--- src/rtl/conv_layer_sequencer.sv ---
// conv_layer_sequencer
// Frame-level controller in front of conv_pooling_layer. Accepts an upstream
// pixel stream (valid/ready), paces pixels into the layer no faster than one
// every CyclesPerPixel cycles, waits for the layer's pooling to finish after
// the last pixel of a frame, then pulses frame_done. A drain watchdog parks
// the block in a sticky error state if the layer never finishes.

module conv_layer_sequencer #(
    parameter int BitSize            = 8,
    parameter int ImageWidth         = 16,
    parameter int NumberOfK          = 8,
    parameter int ProcessingElements = 2,
    parameter int CyclesPerPixel     = NumberOfK / ProcessingElements,
    parameter int DrainTimeout       = 1024
) (
    input  logic               clk,
    input  logic               res_n,
    input  logic               start,
    input  logic               up_valid,
    input  logic [BitSize-1:0] up_data,
    output logic               up_ready,
    output logic               layer_in_valid,
    output logic [BitSize-1:0] layer_in_data,
    input  logic               layer_pooling_done,
    output logic               busy,
    output logic               frame_done,
    output logic               error,
    output logic [15:0]        frame_count
);

    localparam int NumPixels = ImageWidth * ImageWidth;
    localparam int PixW      = $clog2(NumPixels + 1);
    localparam int SlotW     = $clog2(CyclesPerPixel + 1);
    localparam int TmoW      = $clog2(DrainTimeout + 1);

    localparam logic [PixW-1:0]  LastPix    = PixW'(NumPixels - 1);
    localparam logic [SlotW-1:0] SlotReload = SlotW'(CyclesPerPixel - 1);
    localparam logic [TmoW-1:0]  TmoLast    = TmoW'(DrainTimeout - 1);

    typedef enum logic [2:0] {
        ST_IDLE  = 3'd0,
        ST_FEED  = 3'd1,
        ST_DRAIN = 3'd2,
        ST_DONE  = 3'd3,
        ST_ERR   = 3'd4
    } state_t;

    // A completion only counts on a fresh 0->1 transition, so a level left
    // high from the previous frame cannot finish the next one.
    function automatic logic rising_edge(input logic cur, input logic prev);
        return cur & ~prev;
    endfunction

    state_t             state_q, state_d;
    logic [PixW-1:0]    pix_cnt_q, pix_cnt_d;
    logic [SlotW-1:0]   slot_q, slot_d;
    logic [TmoW-1:0]    tmo_q, tmo_d;
    logic               pd_prev_q;
    logic               in_valid_q, in_valid_d;
    logic [BitSize-1:0] in_data_q, in_data_d;
    logic [15:0]        frame_count_q, frame_count_d;
    logic               busy_q, busy_d;
    logic               frame_done_q, frame_done_d;
    logic               error_q, error_d;

    logic               xfer_s;
    logic               pd_rise_s;

    // Ready depends only on the pacing slot, never on up_valid, so upstream
    // can't form a combinational loop through this block.
    assign up_ready  = (state_q == ST_FEED) && (slot_q == {SlotW{1'b0}});
    assign xfer_s    = up_valid && up_ready;
    assign pd_rise_s = rising_edge(layer_pooling_done, pd_prev_q);

    assign layer_in_valid = in_valid_q;
    assign layer_in_data  = in_data_q;
    assign busy           = busy_q;
    assign frame_done     = frame_done_q;
    assign error          = error_q;
    assign frame_count    = frame_count_q;

    // Next-state, counter and datapath decode for the frame FSM.
    always_comb begin
        state_d       = state_q;
        pix_cnt_d     = pix_cnt_q;
        slot_d        = slot_q;
        tmo_d         = tmo_q;
        in_valid_d    = 1'b0;
        in_data_d     = in_data_q;
        frame_count_d = frame_count_q;

        case (state_q)
            ST_IDLE: begin
                if (start) begin
                    state_d   = ST_FEED;
                    pix_cnt_d = {PixW{1'b0}};
                    slot_d    = {SlotW{1'b0}};
                end else begin
                    state_d   = ST_IDLE;
                end
            end

            ST_FEED: begin
                if (xfer_s) begin
                    in_valid_d = 1'b1;
                    in_data_d  = up_data;
                    pix_cnt_d  = pix_cnt_q + PixW'(1);
                    slot_d     = SlotReload;
                    if (pix_cnt_q == LastPix) begin
                        state_d = ST_DRAIN;
                        tmo_d   = {TmoW{1'b0}};
                    end else begin
                        state_d = ST_FEED;
                    end
                end else if (slot_q != {SlotW{1'b0}}) begin
                    // Pacing slot runs down whether or not upstream is offering.
                    slot_d = slot_q - SlotW'(1);
                end else begin
                    slot_d = slot_q;
                end
            end

            ST_DRAIN: begin
                tmo_d = tmo_q + TmoW'(1);
                // An edge in the watchdog's final cycle still completes the frame.
                if (pd_rise_s) begin
                    state_d = ST_DONE;
                end else if (tmo_q == TmoLast) begin
                    state_d = ST_ERR;
                end else begin
                    state_d = ST_DRAIN;
                end
            end

            ST_DONE: begin
                // start is deliberately not sampled here.
                frame_count_d = frame_count_q + 16'd1;
                state_d       = ST_IDLE;
            end

            ST_ERR: begin
                state_d = ST_ERR;
            end

            default: begin
                state_d = ST_IDLE;
            end
        endcase
    end

    // Status flags registered from the next state so they line up with it.
    always_comb begin
        busy_d       = (state_d == ST_FEED) || (state_d == ST_DRAIN);
        frame_done_d = (state_d == ST_DONE);
        error_d      = (state_d == ST_ERR);
    end

    // State, counters and registered outputs; synchronous active-high reset.
    always_ff @(posedge clk) begin
        if (res_n) begin
            state_q       <= ST_IDLE;
            pix_cnt_q     <= {PixW{1'b0}};
            slot_q        <= {SlotW{1'b0}};
            tmo_q         <= {TmoW{1'b0}};
            pd_prev_q     <= 1'b0;
            in_valid_q    <= 1'b0;
            in_data_q     <= {BitSize{1'b0}};
            frame_count_q <= 16'd0;
            busy_q        <= 1'b0;
            frame_done_q  <= 1'b0;
            error_q       <= 1'b0;
        end else begin
            state_q       <= state_d;
            pix_cnt_q     <= pix_cnt_d;
            slot_q        <= slot_d;
            tmo_q         <= tmo_d;
            pd_prev_q     <= layer_pooling_done;
            in_valid_q    <= in_valid_d;
            in_data_q     <= in_data_d;
            frame_count_q <= frame_count_d;
            busy_q        <= busy_d;
            frame_done_q  <= frame_done_d;
            error_q       <= error_d;
        end
    end

endmodule

--- config.mk ---
export PLATFORM = asap7
export DESIGN_NAME = conv_layer_sequencer
export DESIGN_NICKNAME = d
export VERILOG_FILES = /design/src/rtl/conv_layer_sequencer.sv
export SDC_FILE = /design/constraint.sdc
export NUM_CORES = 1
export LEC_CHECK = 0
export BUFFER_PORTS_ARGS = -buffer_cell BUFx2_ASAP7_75t_R
export CORE_MARGIN = 0.5
export CORE_UTILIZATION = 59
export CORNER = TC
export CTS_BUF_LIST = BUFx4_ASAP7_75t_R BUFx8_ASAP7_75t_R
export CTS_CLUSTER_DIAMETER = 8
export CTS_CLUSTER_SIZE = 8
export DETAILED_ROUTE_END_ITERATION = 16
export PLACE_DENSITY = 0.87
export SYNTH_ARGS = -nofsm -noshare
export SYNTH_HDL_FRONTEND = slang
export SYNTH_SLANG_ARGS = --single-unit
--- constraint.sdc ---
# times in ps, capacitances in fF
create_clock -name clk -period 300 [get_ports clk]
set_input_delay 15 -clock clk [delete_from_list [all_inputs] [get_ports clk]]
set_output_delay 15 -clock clk [all_outputs]
set_load 2 [all_outputs]
==> run summary, run 1 <==
dominant register cell in the synthesized netlist - DFFHQNx1
Worst Hold Class - in -> reg
vertical die dimension - 9.03 um
worst setup path class - reg -> reg
share of the synthesized area in the top cell type - 41.4%
top-level I/O count - 42
CTS H-tree lvls - 2
iteration count of the initial detailed-routing pass - 2
diodes inserted - 0
count of port buffers added during placement - 41
core area - 62.2 um^2
Max rail drop VDD - 2.83 mV
Non-Filler Instances - 424
post-layout min period - 282 ps
post-synthesis async set-or-reset flop share - 0%
critical path endpoint category - flop
Final HPWL DP - 433 um
cell count of the worst hold path - 3
starting DRC count in detailed routing - 37
syn_area_per_cell - 0.128 um^2
drc violations - 0
number of placed cells counting well taps - 399
setup repair after global routing missed its margin - false
Area growth syn-to-layout - 18.8%
WL per Instance - 1.41 um
count of filler cells inserted in the layout - 309
maximum buffer depth of the clock tree - 2
total via count after detailed routing - 2,701
latest clock arrival within the worst-skew pair - 59 ps
critical path launch point type - flop
number of distinct library cells after synthesis - 28
cell depth of the worst flop-to-flop path - 6
total clock buffers created by CTS - 5
Cell Pwr Density - 8190 nW/um^2
Required @ worst endpoint - 347 ps
M2 wire length - 232 um
number of gates resized after CTS - 0
clock tree from TritonCTS - built
final setup fails - 0
total global routing overflow - 0
total of flip-flops plus latches after synthesis - 54
status - complete, no violations
Fin. Hold Viols - 0
area of the mapped netlist - 38.0 um^2
data arrival time of the critical path - 328 ps
global-route wire length before repair - 1010 um
Worst Max-Slew Pin Slew - 103 ps
Row Count - 29
global routing usage summed across all routing layers - 9.61%
ratio of cells with drive above 1 in the final layout - 38.3%
Detail Route M4 WL - 59 um
ranking of synthesized cells by area - DFFHQNx1 41%, INVx1 4.9%, OR3x1 4.8%, OA211x2 4.6%, OAI21x1 4.6%
portion of the post-synthesis area used by sequential elements - 41.4%
final worst-path setup slack - 18.4 ps
post-route clock period utilization - 93.9%
Cells after Synth - 297
Clock Skew - 4.08 ps
total negative setup slack - 0 ps
ratio of routed vias to standard cells - 6.37
Root Buffer - BUFx4
Mapped Nets - 310
leakage power - 43.9 nW
final estimated routing congestion in global placement - 0.522
count of nets left with antenna violations after detail routing - 0
Die Footprint - 81.5 um^2
Starting Density - 61.2%
reported max-cap violation count - 0
most instantiated library cell after synthesis - DFFHQNx1
clock transition at the registers of the reported paths - 27 ps
floorplan die width - 9.03 um
worst slack at placement - 21.3 ps
total chip power - 0.370 mW
number of nets in the layout - 378
CTS sink cnt - 54
cell accounting for the most synthesized area - DFFHQNx1
detailed-route wire length - 598 um
top cells by count, synth - 54 x DFFHQNx1, 43 x INVx1, 21 x OR3x1
via count of the first global-routing pass - 2,455
yosys synthesis warning count - 1
M3 wire len - 296 um
achievable clock frequency - 3550 MHz
maximum number of pins on one net before global-route repair - 34
buffer count from post-CTS setup fixing - 0
worst-path maximum fanout - 7
slew margin rel. - 67.8%
count of pins over their slew limit - 0
-- report_power, final --
group,total (mW),leakage (nW),internal (mW),switching (mW)
clock,0.111,1.01,0.0483,0.0629
combinational,0.0386,31.0,0.0192,0.0193
sequential,0.220,11.9,0.217,0.00303
total,0.370,43.9,0.285,0.0853
-- logic make-up (layout without fill, tap and decap cells) --
family	Yosys count	count (layout)	synth area share, %
DFF	54	54	41.4
and+or+nand+nor	108	108	26.6
AOI/OAI and AO/OA	61	61	17.7
buffers and inverters	61	130	8.62
xor gates and xnor gates	13	13	5.67
-- per-layer routing --
layer | global-route usage [%] | part of all wire, %
M2 | 23.3 | 39
M7 | 0 | 0
M4 | 2.82 | 9.9
M6 | 0 | 0
M5 | 2.23 | 1.5
M3 | 18.6 | 49
-- final timing paths --
kind | start | to | slack [ps]
max | frame_count[4] | frame_count[8] | 18
min | up_data[6] | layer_in_data[6] | 2
max reg2reg | frame_count[4] | frame_count[8] | 18
min reg2reg | pix_cnt_q[2] | pix_cnt_q[2] | 67
-- layout make-up --
cell class                 instances  area (um^2)  share of cell area, %
clock buffer                       7        0.787                   1.74
inverter                          45         2.00                   4.42
multi-input combinational        182         19.0                   42.1
timing repair buffer              77         5.89                   13.0
clock inverter                     1       0.0583                  0.129
sequential                        54         15.7                   34.8
tap                               58         1.69                   3.74
-- registers in the layout, summed over array words and instances (netlist names) --
name and count:
frame_count 16, tmo_q 11, pix_cnt_q 9, layer_in_data 8, slot_q 3, state_q 3
busy 1, frame_done 1, layer_in_valid 1, pd_prev_q 1
-- critical path, stage by stage, from the launching register on --
cell,delay [ps]
DFFHQNx1,57
OR4x1,40
OR5x1,67
BUFx3,35
OR3x1,35
XNOR2x1,14
AND2x2,23
-- metrics by stage --
stage / hold slack [ps] / cell area (um^2) / utilization (%)
after global placement: 40.1 / 43.1 / 69.3
after detailed placement: 40.3 / 43.1 / 69.3
after floorplan: 22.0 / 38.0 / -
after CTS: 1.13 / 44.7 / 72.0
final: 2.26 / 45.2 / 72.7
after global routing: 0.250 / 45.2 / 72.7
-- cells in the final DEF, fill, tap and decap left out, drive strengths merged, types with 2 or more instances in the layout --
| cell type | netlist | final |
|---|---|---|
| OAI21 | 15 | 15 |
| INV | 45 | 46 |
| AND3 | 15 | 15 |
| XOR2 | 2 | 2 |
| AND2 | 18 | 18 |
| NAND2 | 17 | 17 |
| BUF | 16 | 84 |
| OA21 | 6 | 6 |
| AO21 | 14 | 14 |
| AOI21 | 8 | 8 |
| DFFHQN | 54 | 54 |
| OR2 | 6 | 6 |
| OR4 | 15 | 15 |
| OR3 | 21 | 21 |
| XNOR2 | 11 | 11 |
| OA211 | 15 | 15 |
| NOR2 | 7 | 7 |
| NOR3 | 2 | 2 |
| OR5 | 6 | 6 |
-- repair_timing --
item / 4_1_cts / 5_1_grt
hold buffers: 11 / 6
endpoints found under the setup margin: 0 / 0
hold endpoints to repair: 18 / 6
Note: power is estimated with default switching activity, not from simulation.
==> run 2: changes to the inputs <==
Settings changed: ABC_AREA set to 1, BUFFER_PORTS_ARGS -buffer_cell BUFx2_ASAP7_75t_R to -buffer_cell BUFx4_ASAP7_75t_R, CORE_UTILIZATION 59 to 60, PLACE_DENSITY 0.87 to 0.88.
==> run 2 against run 1 <==
Net effect:
- flip-flop and latch count is the same
- cell count increased by 8.3%
- wire length increased by 10%
- via count up 5.6%
- synthesized cell count up 13%
- fmax up 0.82%
- synthesized area up 9.6%
- clock skew about the same
- register-to-register slack improved by 2 ps
- critical path type unchanged
==> run summary, run 2 <==
detailed-route wire length - 659 um (+10%)
vertical die dimension - 9.34 um (+3.4%)
post-synthesis async set-or-reset flop share - 0% (unchanged)
latest clock arrival within the worst-skew pair - 58 ps (about the same)
dominant register cell in the synthesized netlist - DFFHQNx1
WL per Instance - 1.44 um (+1.8%)
most instantiated library cell after synthesis - INVx1
status - complete, no violations
final setup fails - 0 (unchanged)
Worst Max-Slew Pin Slew - 91.1 ps (-11.9 ps)
Clock Skew - 4.04 ps (-0.0433 ps)
portion of the post-synthesis area used by sequential elements - 37.8% (-3.6 points)
CTS sink cnt - 54 (unchanged)
Mapped Nets - 348 (+12%)
Fin. Hold Viols - 0 (unchanged)
Starting Density - 62.3% (+1.1 points)
global-route wire length before repair - 1120 um (+11%)
reported max-cap violation count - 0 (unchanged)
core area - 66.9 um^2 (+7.7%)
post-route clock period utilization - 93.1% (-0.76 points)
via count of the first global-routing pass - 2,745 (+12%)
yosys synthesis warning count - 1 (unchanged)
final estimated routing congestion in global placement - 0.537 (+2.9%)
cell accounting for the most synthesized area - DFFHQNx1
Row Count - 30 (+3.4%)
main combinational cell family by area after synthesis - simple AND/OR/NAND/NOR gates
clock transition at the registers of the reported paths - 28 ps (about the same)
ranking of synthesized cells by area - DFFHQNx1 38%, NAND2x1 8.2%, NOR2x1 6.7%, AOI21x1 6.4%, INVx1 6.2%
top cells by count, synth - 59 x INVx1, 54 x DFFHQNx1, 39 x NAND2x1
ratio of routed vias to standard cells - 6.21 (-2.5%)
synthesized-area fraction occupied by xor and xnor cells - 0.804% (-4.9 points)
Cells after Synth - 335 (+13%)
count of nets left with antenna violations after detail routing - 0 (unchanged)
slew margin rel. - 71.5% (+3.7 points)
total of flip-flops plus latches after synthesis - 54 (unchanged)
Cell Pwr Density - 7540 nW/um^2 (-7.9%)
area share of fa/ha/maj cells after synthesis - 0% (unchanged)
flip-flop count of the largest register after layout - 16 (unchanged)
Required @ worst endpoint - 346 ps (about the same)
number of nets in the layout - 412 (+9.0%)
drc violations - 0 (unchanged)
worst-path maximum fanout - 14 (+7)
starting DRC count in detailed routing - 37 (unchanged)
Final HPWL DP - 506 um (+17%)
total negative setup slack - 0 ps (unchanged)
top-level I/O count - 42 (unchanged)
Worst Hold Class - in -> reg
area of the mapped netlist - 41.7 um^2 (+9.6%)
critical path endpoint category - flop
buffer count from post-CTS setup fixing - 0 (unchanged)
total chip power - 0.374 mW (+1.2%)
most common library cell in the layout ignoring fill and taps - INVx1
number of gates resized after CTS - 0 (unchanged)
achievable clock frequency - 3580 MHz (+0.82%)
data arrival time of the critical path - 326 ps (-3 ps)
worst setup path class - reg -> reg
syn_area_per_cell - 0.124 um^2 (-2.8%)
critical path launch point type - flop
Max rail drop VDD - 2.96 mV (+4.7%)
Die Footprint - 87.1 um^2 (+6.9%)
total via count after detailed routing - 2,852 (+5.6%)
total global routing overflow - 0 (unchanged)
share of the synthesized area in the top cell type - 37.8% (-3.6 points)
count of pins over their slew limit - 0 (unchanged)
CTS H-tree lvls - 2 (unchanged)
post-layout min period - 279 ps (-2.28 ps)
most used cells in the layout excluding fill and tap cells - 59 x INVx1, 54 x DFFHQNx1, 48 x BUFx4
fraction of the core area covered by cells at the end of the flow - 74.1% (+1.4 points)
ratio of cells with drive above 1 in the final layout - 32.1% (-6.2 points)
diodes inserted - 0 (unchanged)
maximum number of pins on one net before global-route repair - 26 (-24%)
compound-cell area share of the yosys netlist - 20.6% (+2.9 points)
iteration count of the initial detailed-routing pass - 2 (unchanged)
count of port buffers added during placement - 41 (unchanged)
global routing usage summed across all routing layers - 9.81% (+0.20 points)
floorplan die width - 9.34 um (+3.4%)
Simple-Gate Fraction of Synth Area - 32.2% (+5.6 points)
total clock buffers created by CTS - 5 (unchanged)
setup repair after global routing missed its margin - false
maximum buffer depth of the clock tree - 2 (unchanged)
clock tree from TritonCTS - built
Root Buffer - BUFx4
leakage power - 45.9 nW (+4.7%)
number of distinct library cells after synthesis - 31 (+11%)
Area growth syn-to-layout - 19.0%
## run 2: changes by cell type after synthesis, moves of 7 or more
cell	change
OR4x1	-12
BUFx2	-7
NAND2x1	+22
OA21x2	+18
OA211x2	-13
AOI21x1	+15
INVx1	+16
NOR2x2	+8
NAND3x1	+8
OAI21x1	-9
AND2x2	-9
NOR2x1	+25
OR3x1	-20
## run 2: final timing paths
kind                                         end  cells past startpoint  slack (ps)         start
worst max-delay path                pix_cnt_q[6]                      8          21    state_q[0]
worst min-delay path            layer_in_data[3]                      3           1    up_data[3]
worst max register to register      pix_cnt_q[6]                      8          21    state_q[0]
worst min register to register      pix_cnt_q[3]                      1          52  pix_cnt_q[3]
## run 2: per-layer routing
layer  vias to the layer above  routed length [um]  global-route usage (%)
M1                        1187                   -                       -
M2                        1518                 251                    21.1
M3                         119                 355                    21.5
M4                          28                  39                    2.77
M5                           0                  13                    2.06
M6                           0                   0                       0
M7                           -                   0                       0
## run 2: per-stage QoR
stage                     setup WS [ps]  cells  hold WS, ps  cell area (um^2)
final                              20.7    459         1.37              49.6
after global routing               11.9    459        0.571              49.6
after CTS                          22.7    452        0.181              49.1
after detailed placement           21.9    435         48.3              47.7
after global placement             27.1    435         48.1              47.7
after floorplan                    43.0    335         22.1              41.7
## run 2: cell type report
cell class / count / area, um^2
multi-input cells: 208 / 22.4
fillers: 330 / 17.3
flip-flops and latches: 54 / 15.7
well taps: 60 / 1.75
clock buffers: 7 / 0.714
repair buffers: 65 / 6.09
inverters: 65 / 2.96
## run 2: critical path, cell delays in order (launching register included)
cell	delay (ps)
DFFHQNx1	74
INVx4	19
NAND2x2	20
NOR2x2	20
AND3x4	40
NOR2x2	30
NOR2x2	20
XOR2x1	31
NOR2x2	11
## run 2: timing repair
action / 4_1_cts / 5_1_grt
hold buffers: 10 / 7
hold endpoints to repair: 10 / 7
setup endpoints to repair: 0 / 0
## run 2: cells by family after synthesis
| group | Yosys count |
|---|---|
| simple gates | 127 |
| compound gates | 79 |
| buf+inv | 73 |
| flops | 54 |
| xor+xnor | 2 |
## run 2: power breakdown
| part | switching, mW | leakage, nW | total (mW) | internal, mW |
|---|---|---|---|---|
| combinational | 0.0251 | 33.2 | 0.0488 | 0.0236 |
| clock | 0.0626 | 0.836 | 0.105 | 0.0423 |
| sequential | 0.00271 | 11.9 | 0.221 | 0.218 |
| total | 0.0905 | 45.9 | 0.374 | 0.284 |
==> run 3: changes to the inputs <==
Settings changed: HOLD_SLACK_MARGIN set to 2.0.
==> run 3 against run 2 <==
Net effect:
- cell count is 0.44% higher
- sequential share of layout area fell by 0.093 points
- clock-buffer cell count stayed put
- via count rose by 0.14%
- largest cell class unchanged
- combinational power grew 1%
==> run summary, run 3 (synthesized netlist as in run 2, its figures left out) <==
top-level I/O count - 42 (unchanged)
leakage power - 46.1 nW (+0.30%)
Die Footprint - 87.1 um^2 (unchanged)
most common library cell in the layout ignoring fill and taps - INVx1
worst slack at placement - 21.9 ps (unchanged)
launch point of the worst path - state_q[0]
flip-flop count of the largest register after layout - 16 (unchanged)
source of the worst hold timing path - res_n
vertical die dimension - 9.34 um (unchanged)
data arrival time of the critical path - 326 ps (about the same)
cell seen most often among critical-path stages - NOR2x2
worst flop-to-flop path endpoint - pix_cnt_q[6]
total global routing overflow - 0 (unchanged)
final standard cell area without fillers - 49.8 um^2 (+0.29%)
cell depth of the worst flop-to-flop path - 8 (unchanged)
achievable clock frequency - 3580 MHz (about the same)
detailed-route wire length - 666 um (+1.1%)
clock transition at the registers of the reported paths - 28 ps (about the same)
count of nets left with antenna violations after detail routing - 0 (unchanged)
Cell Pwr Density - 7530 nW/um^2 (-0.10%)
clock tree from TritonCTS - built
core area - 66.9 um^2 (unchanged)
post-route clock period utilization - 93.1% (about the same)
Worst Hold Class - in -> reg
reg2reg start - state_q[0]
worst-path maximum fanout - 14 (unchanged)
worst setup path class - reg -> reg
R2R Setup Slk - 21 ps (about the same)
count of pins over their slew limit - 0 (unchanged)
via count of the first global-routing pass - 2,781 (+1.3%)
Final HPWL DP - 506 um (unchanged)
Post-Place Cell Area - 47.7 um^2 (unchanged)
diodes inserted - 0 (unchanged)
Worst path top cell family by delay - simple AND/OR/NAND/NOR gates
critical path launch point type - flop
Crit path largest cell delay - 74 ps (about the same)
Buffers & Inverters on Critical Path - 1 (unchanged)
maximum buffer depth of the clock tree - 2 (unchanged)
critical path endpoint category - flop
setup repair after global routing missed its margin - false
critical-path cell with the highest stage delay - DFFHQNx1
total clock buffers created by CTS - 5 (unchanged)
total negative setup slack - 0 ps (unchanged)
final setup fails - 0 (unchanged)
Worst path depth - 8 (unchanged)
CTS sink cnt - 54 (unchanged)
drc violations - 0 (unchanged)
status - complete, no violations
floorplan die width - 9.34 um (unchanged)
global-route wire length before repair - 1140 um (+1.4%)
post-layout min period - 279 ps (+0.0169 ps)
chain of cells forming the critical path - INVx4 -> NAND2x2 -> NOR2x2 -> AND3x4 -> NOR2x2 -> NOR2x2 -> XOR2x1 -> NOR2x2
starting DRC count in detailed routing - 42 (+14%)
reported max-cap violation count - 0 (unchanged)
Clock Skew - 4.09 ps (+0.0478 ps)
global routing usage summed across all routing layers - 9.94% (+0.13 points)
latest clock arrival within the worst-skew pair - 58 ps (about the same)
CTS H-tree lvls - 2 (unchanged)
slew margin rel. - 71.6% (about the same)
number of nets in the layout - 414 (+0.49%)
WL per Instance - 1.44 um (+0.62%)
Area growth syn-to-layout - 19.4%
maximum number of pins on one net before global-route repair - 26 (unchanged)
Starting Density - 62.3% (unchanged)
Required @ worst endpoint - 346 ps (about the same)
final estimated routing congestion in global placement - 0.537 (unchanged)
Worst Max-Slew Pin Slew - 91.0 ps (-0.152 ps)
count of port buffers added during placement - 41 (unchanged)
total via count after detailed routing - 2,856 (+0.14%)
Fin. Hold Viols - 0 (unchanged)
most used cells in the layout excluding fill and tap cells - 59 x INVx1, 54 x DFFHQNx1, 48 x BUFx4
Root Buffer - BUFx4
ratio of cells with drive above 1 in the final layout - 32.4% (+0.34 points)
Max rail drop VDD - 2.97 mV (+0.29%)
ratio of routed vias to standard cells - 6.20 (-0.29%)
final worst-path setup slack - 20.7 ps (-0.0169 ps)
Row Count - 30 (unchanged)
iteration count of the initial detailed-routing pass - 2 (unchanged)
end point of the critical path - pix_cnt_q[6]
number of gates resized after CTS - 0 (unchanged)
## run 3: how the worst min path moves through the flow
stage,endpoint,slack [ps],depth (start not counted)
2_1_floorplan,pd_prev_q,22,1
3_3_place_gp,pd_prev_q,48,2
3_5_place_dp,pd_prev_q,48,2
4_1_cts,pix_cnt_q[2],8,4
5_1_grt,pix_cnt_q[2],7,4
6_report,pix_cnt_q[2],8,4
## run 3: power breakdown
part | internal (mW) | switching, mW
clock | 0.0423 | 0.0629
sequential | 0.218 | 0.00270
combinational | 0.0239 | 0.0253
total | 0.284 | 0.0909
## run 3: routing by layer
metal	track usage (%)	routed length (um)	vias up
M7	0	0	-
M6	0	0	0
M5	2.20	15	0
M4	2.82	42	27
M3	21.7	355	120
M2	21.3	253	1518
M1	-	-	1191
## run 3: timing repair
action,CTS,global route
hold endpoints to repair,10,0
hold buffers,19,0
setup buffers,0,0
## run 3: worst min-delay path: stages
cell and delay, ps:
BUFx2 13, BUFx4 24, NOR2x1 13, AND3x1 18
## run 3: cell type report
class | instances | area (um^2)
Multi-Input combinational cell | 208 | 22.4
Fill cell | 328 | 17.2
Sequential cell | 54 | 15.7
Timing Repair Buffer | 67 | 6.24
Tap cell | 60 | 1.75
Inverter | 65 | 2.96
Clock buffer | 7 | 0.714
## run 3: per-stage QoR
| stage | hold WS (ps) | power, mW | util [%] | instances |
|---|---|---|---|---|
| finish | 8.19 | 0.375 | 74.4 | 461 |
| global route | 7.28 | 0.383 | 74.4 | 461 |
| CTS | 7.66 | 0.375 | 74.4 | 461 |
| detailed placement | 48.3 | 0.275 | 71.2 | 435 |
| global placement | 48.1 | 0.274 | 71.2 | 435 |
| floorplan | 22.1 | 0.263 | - | 335 |
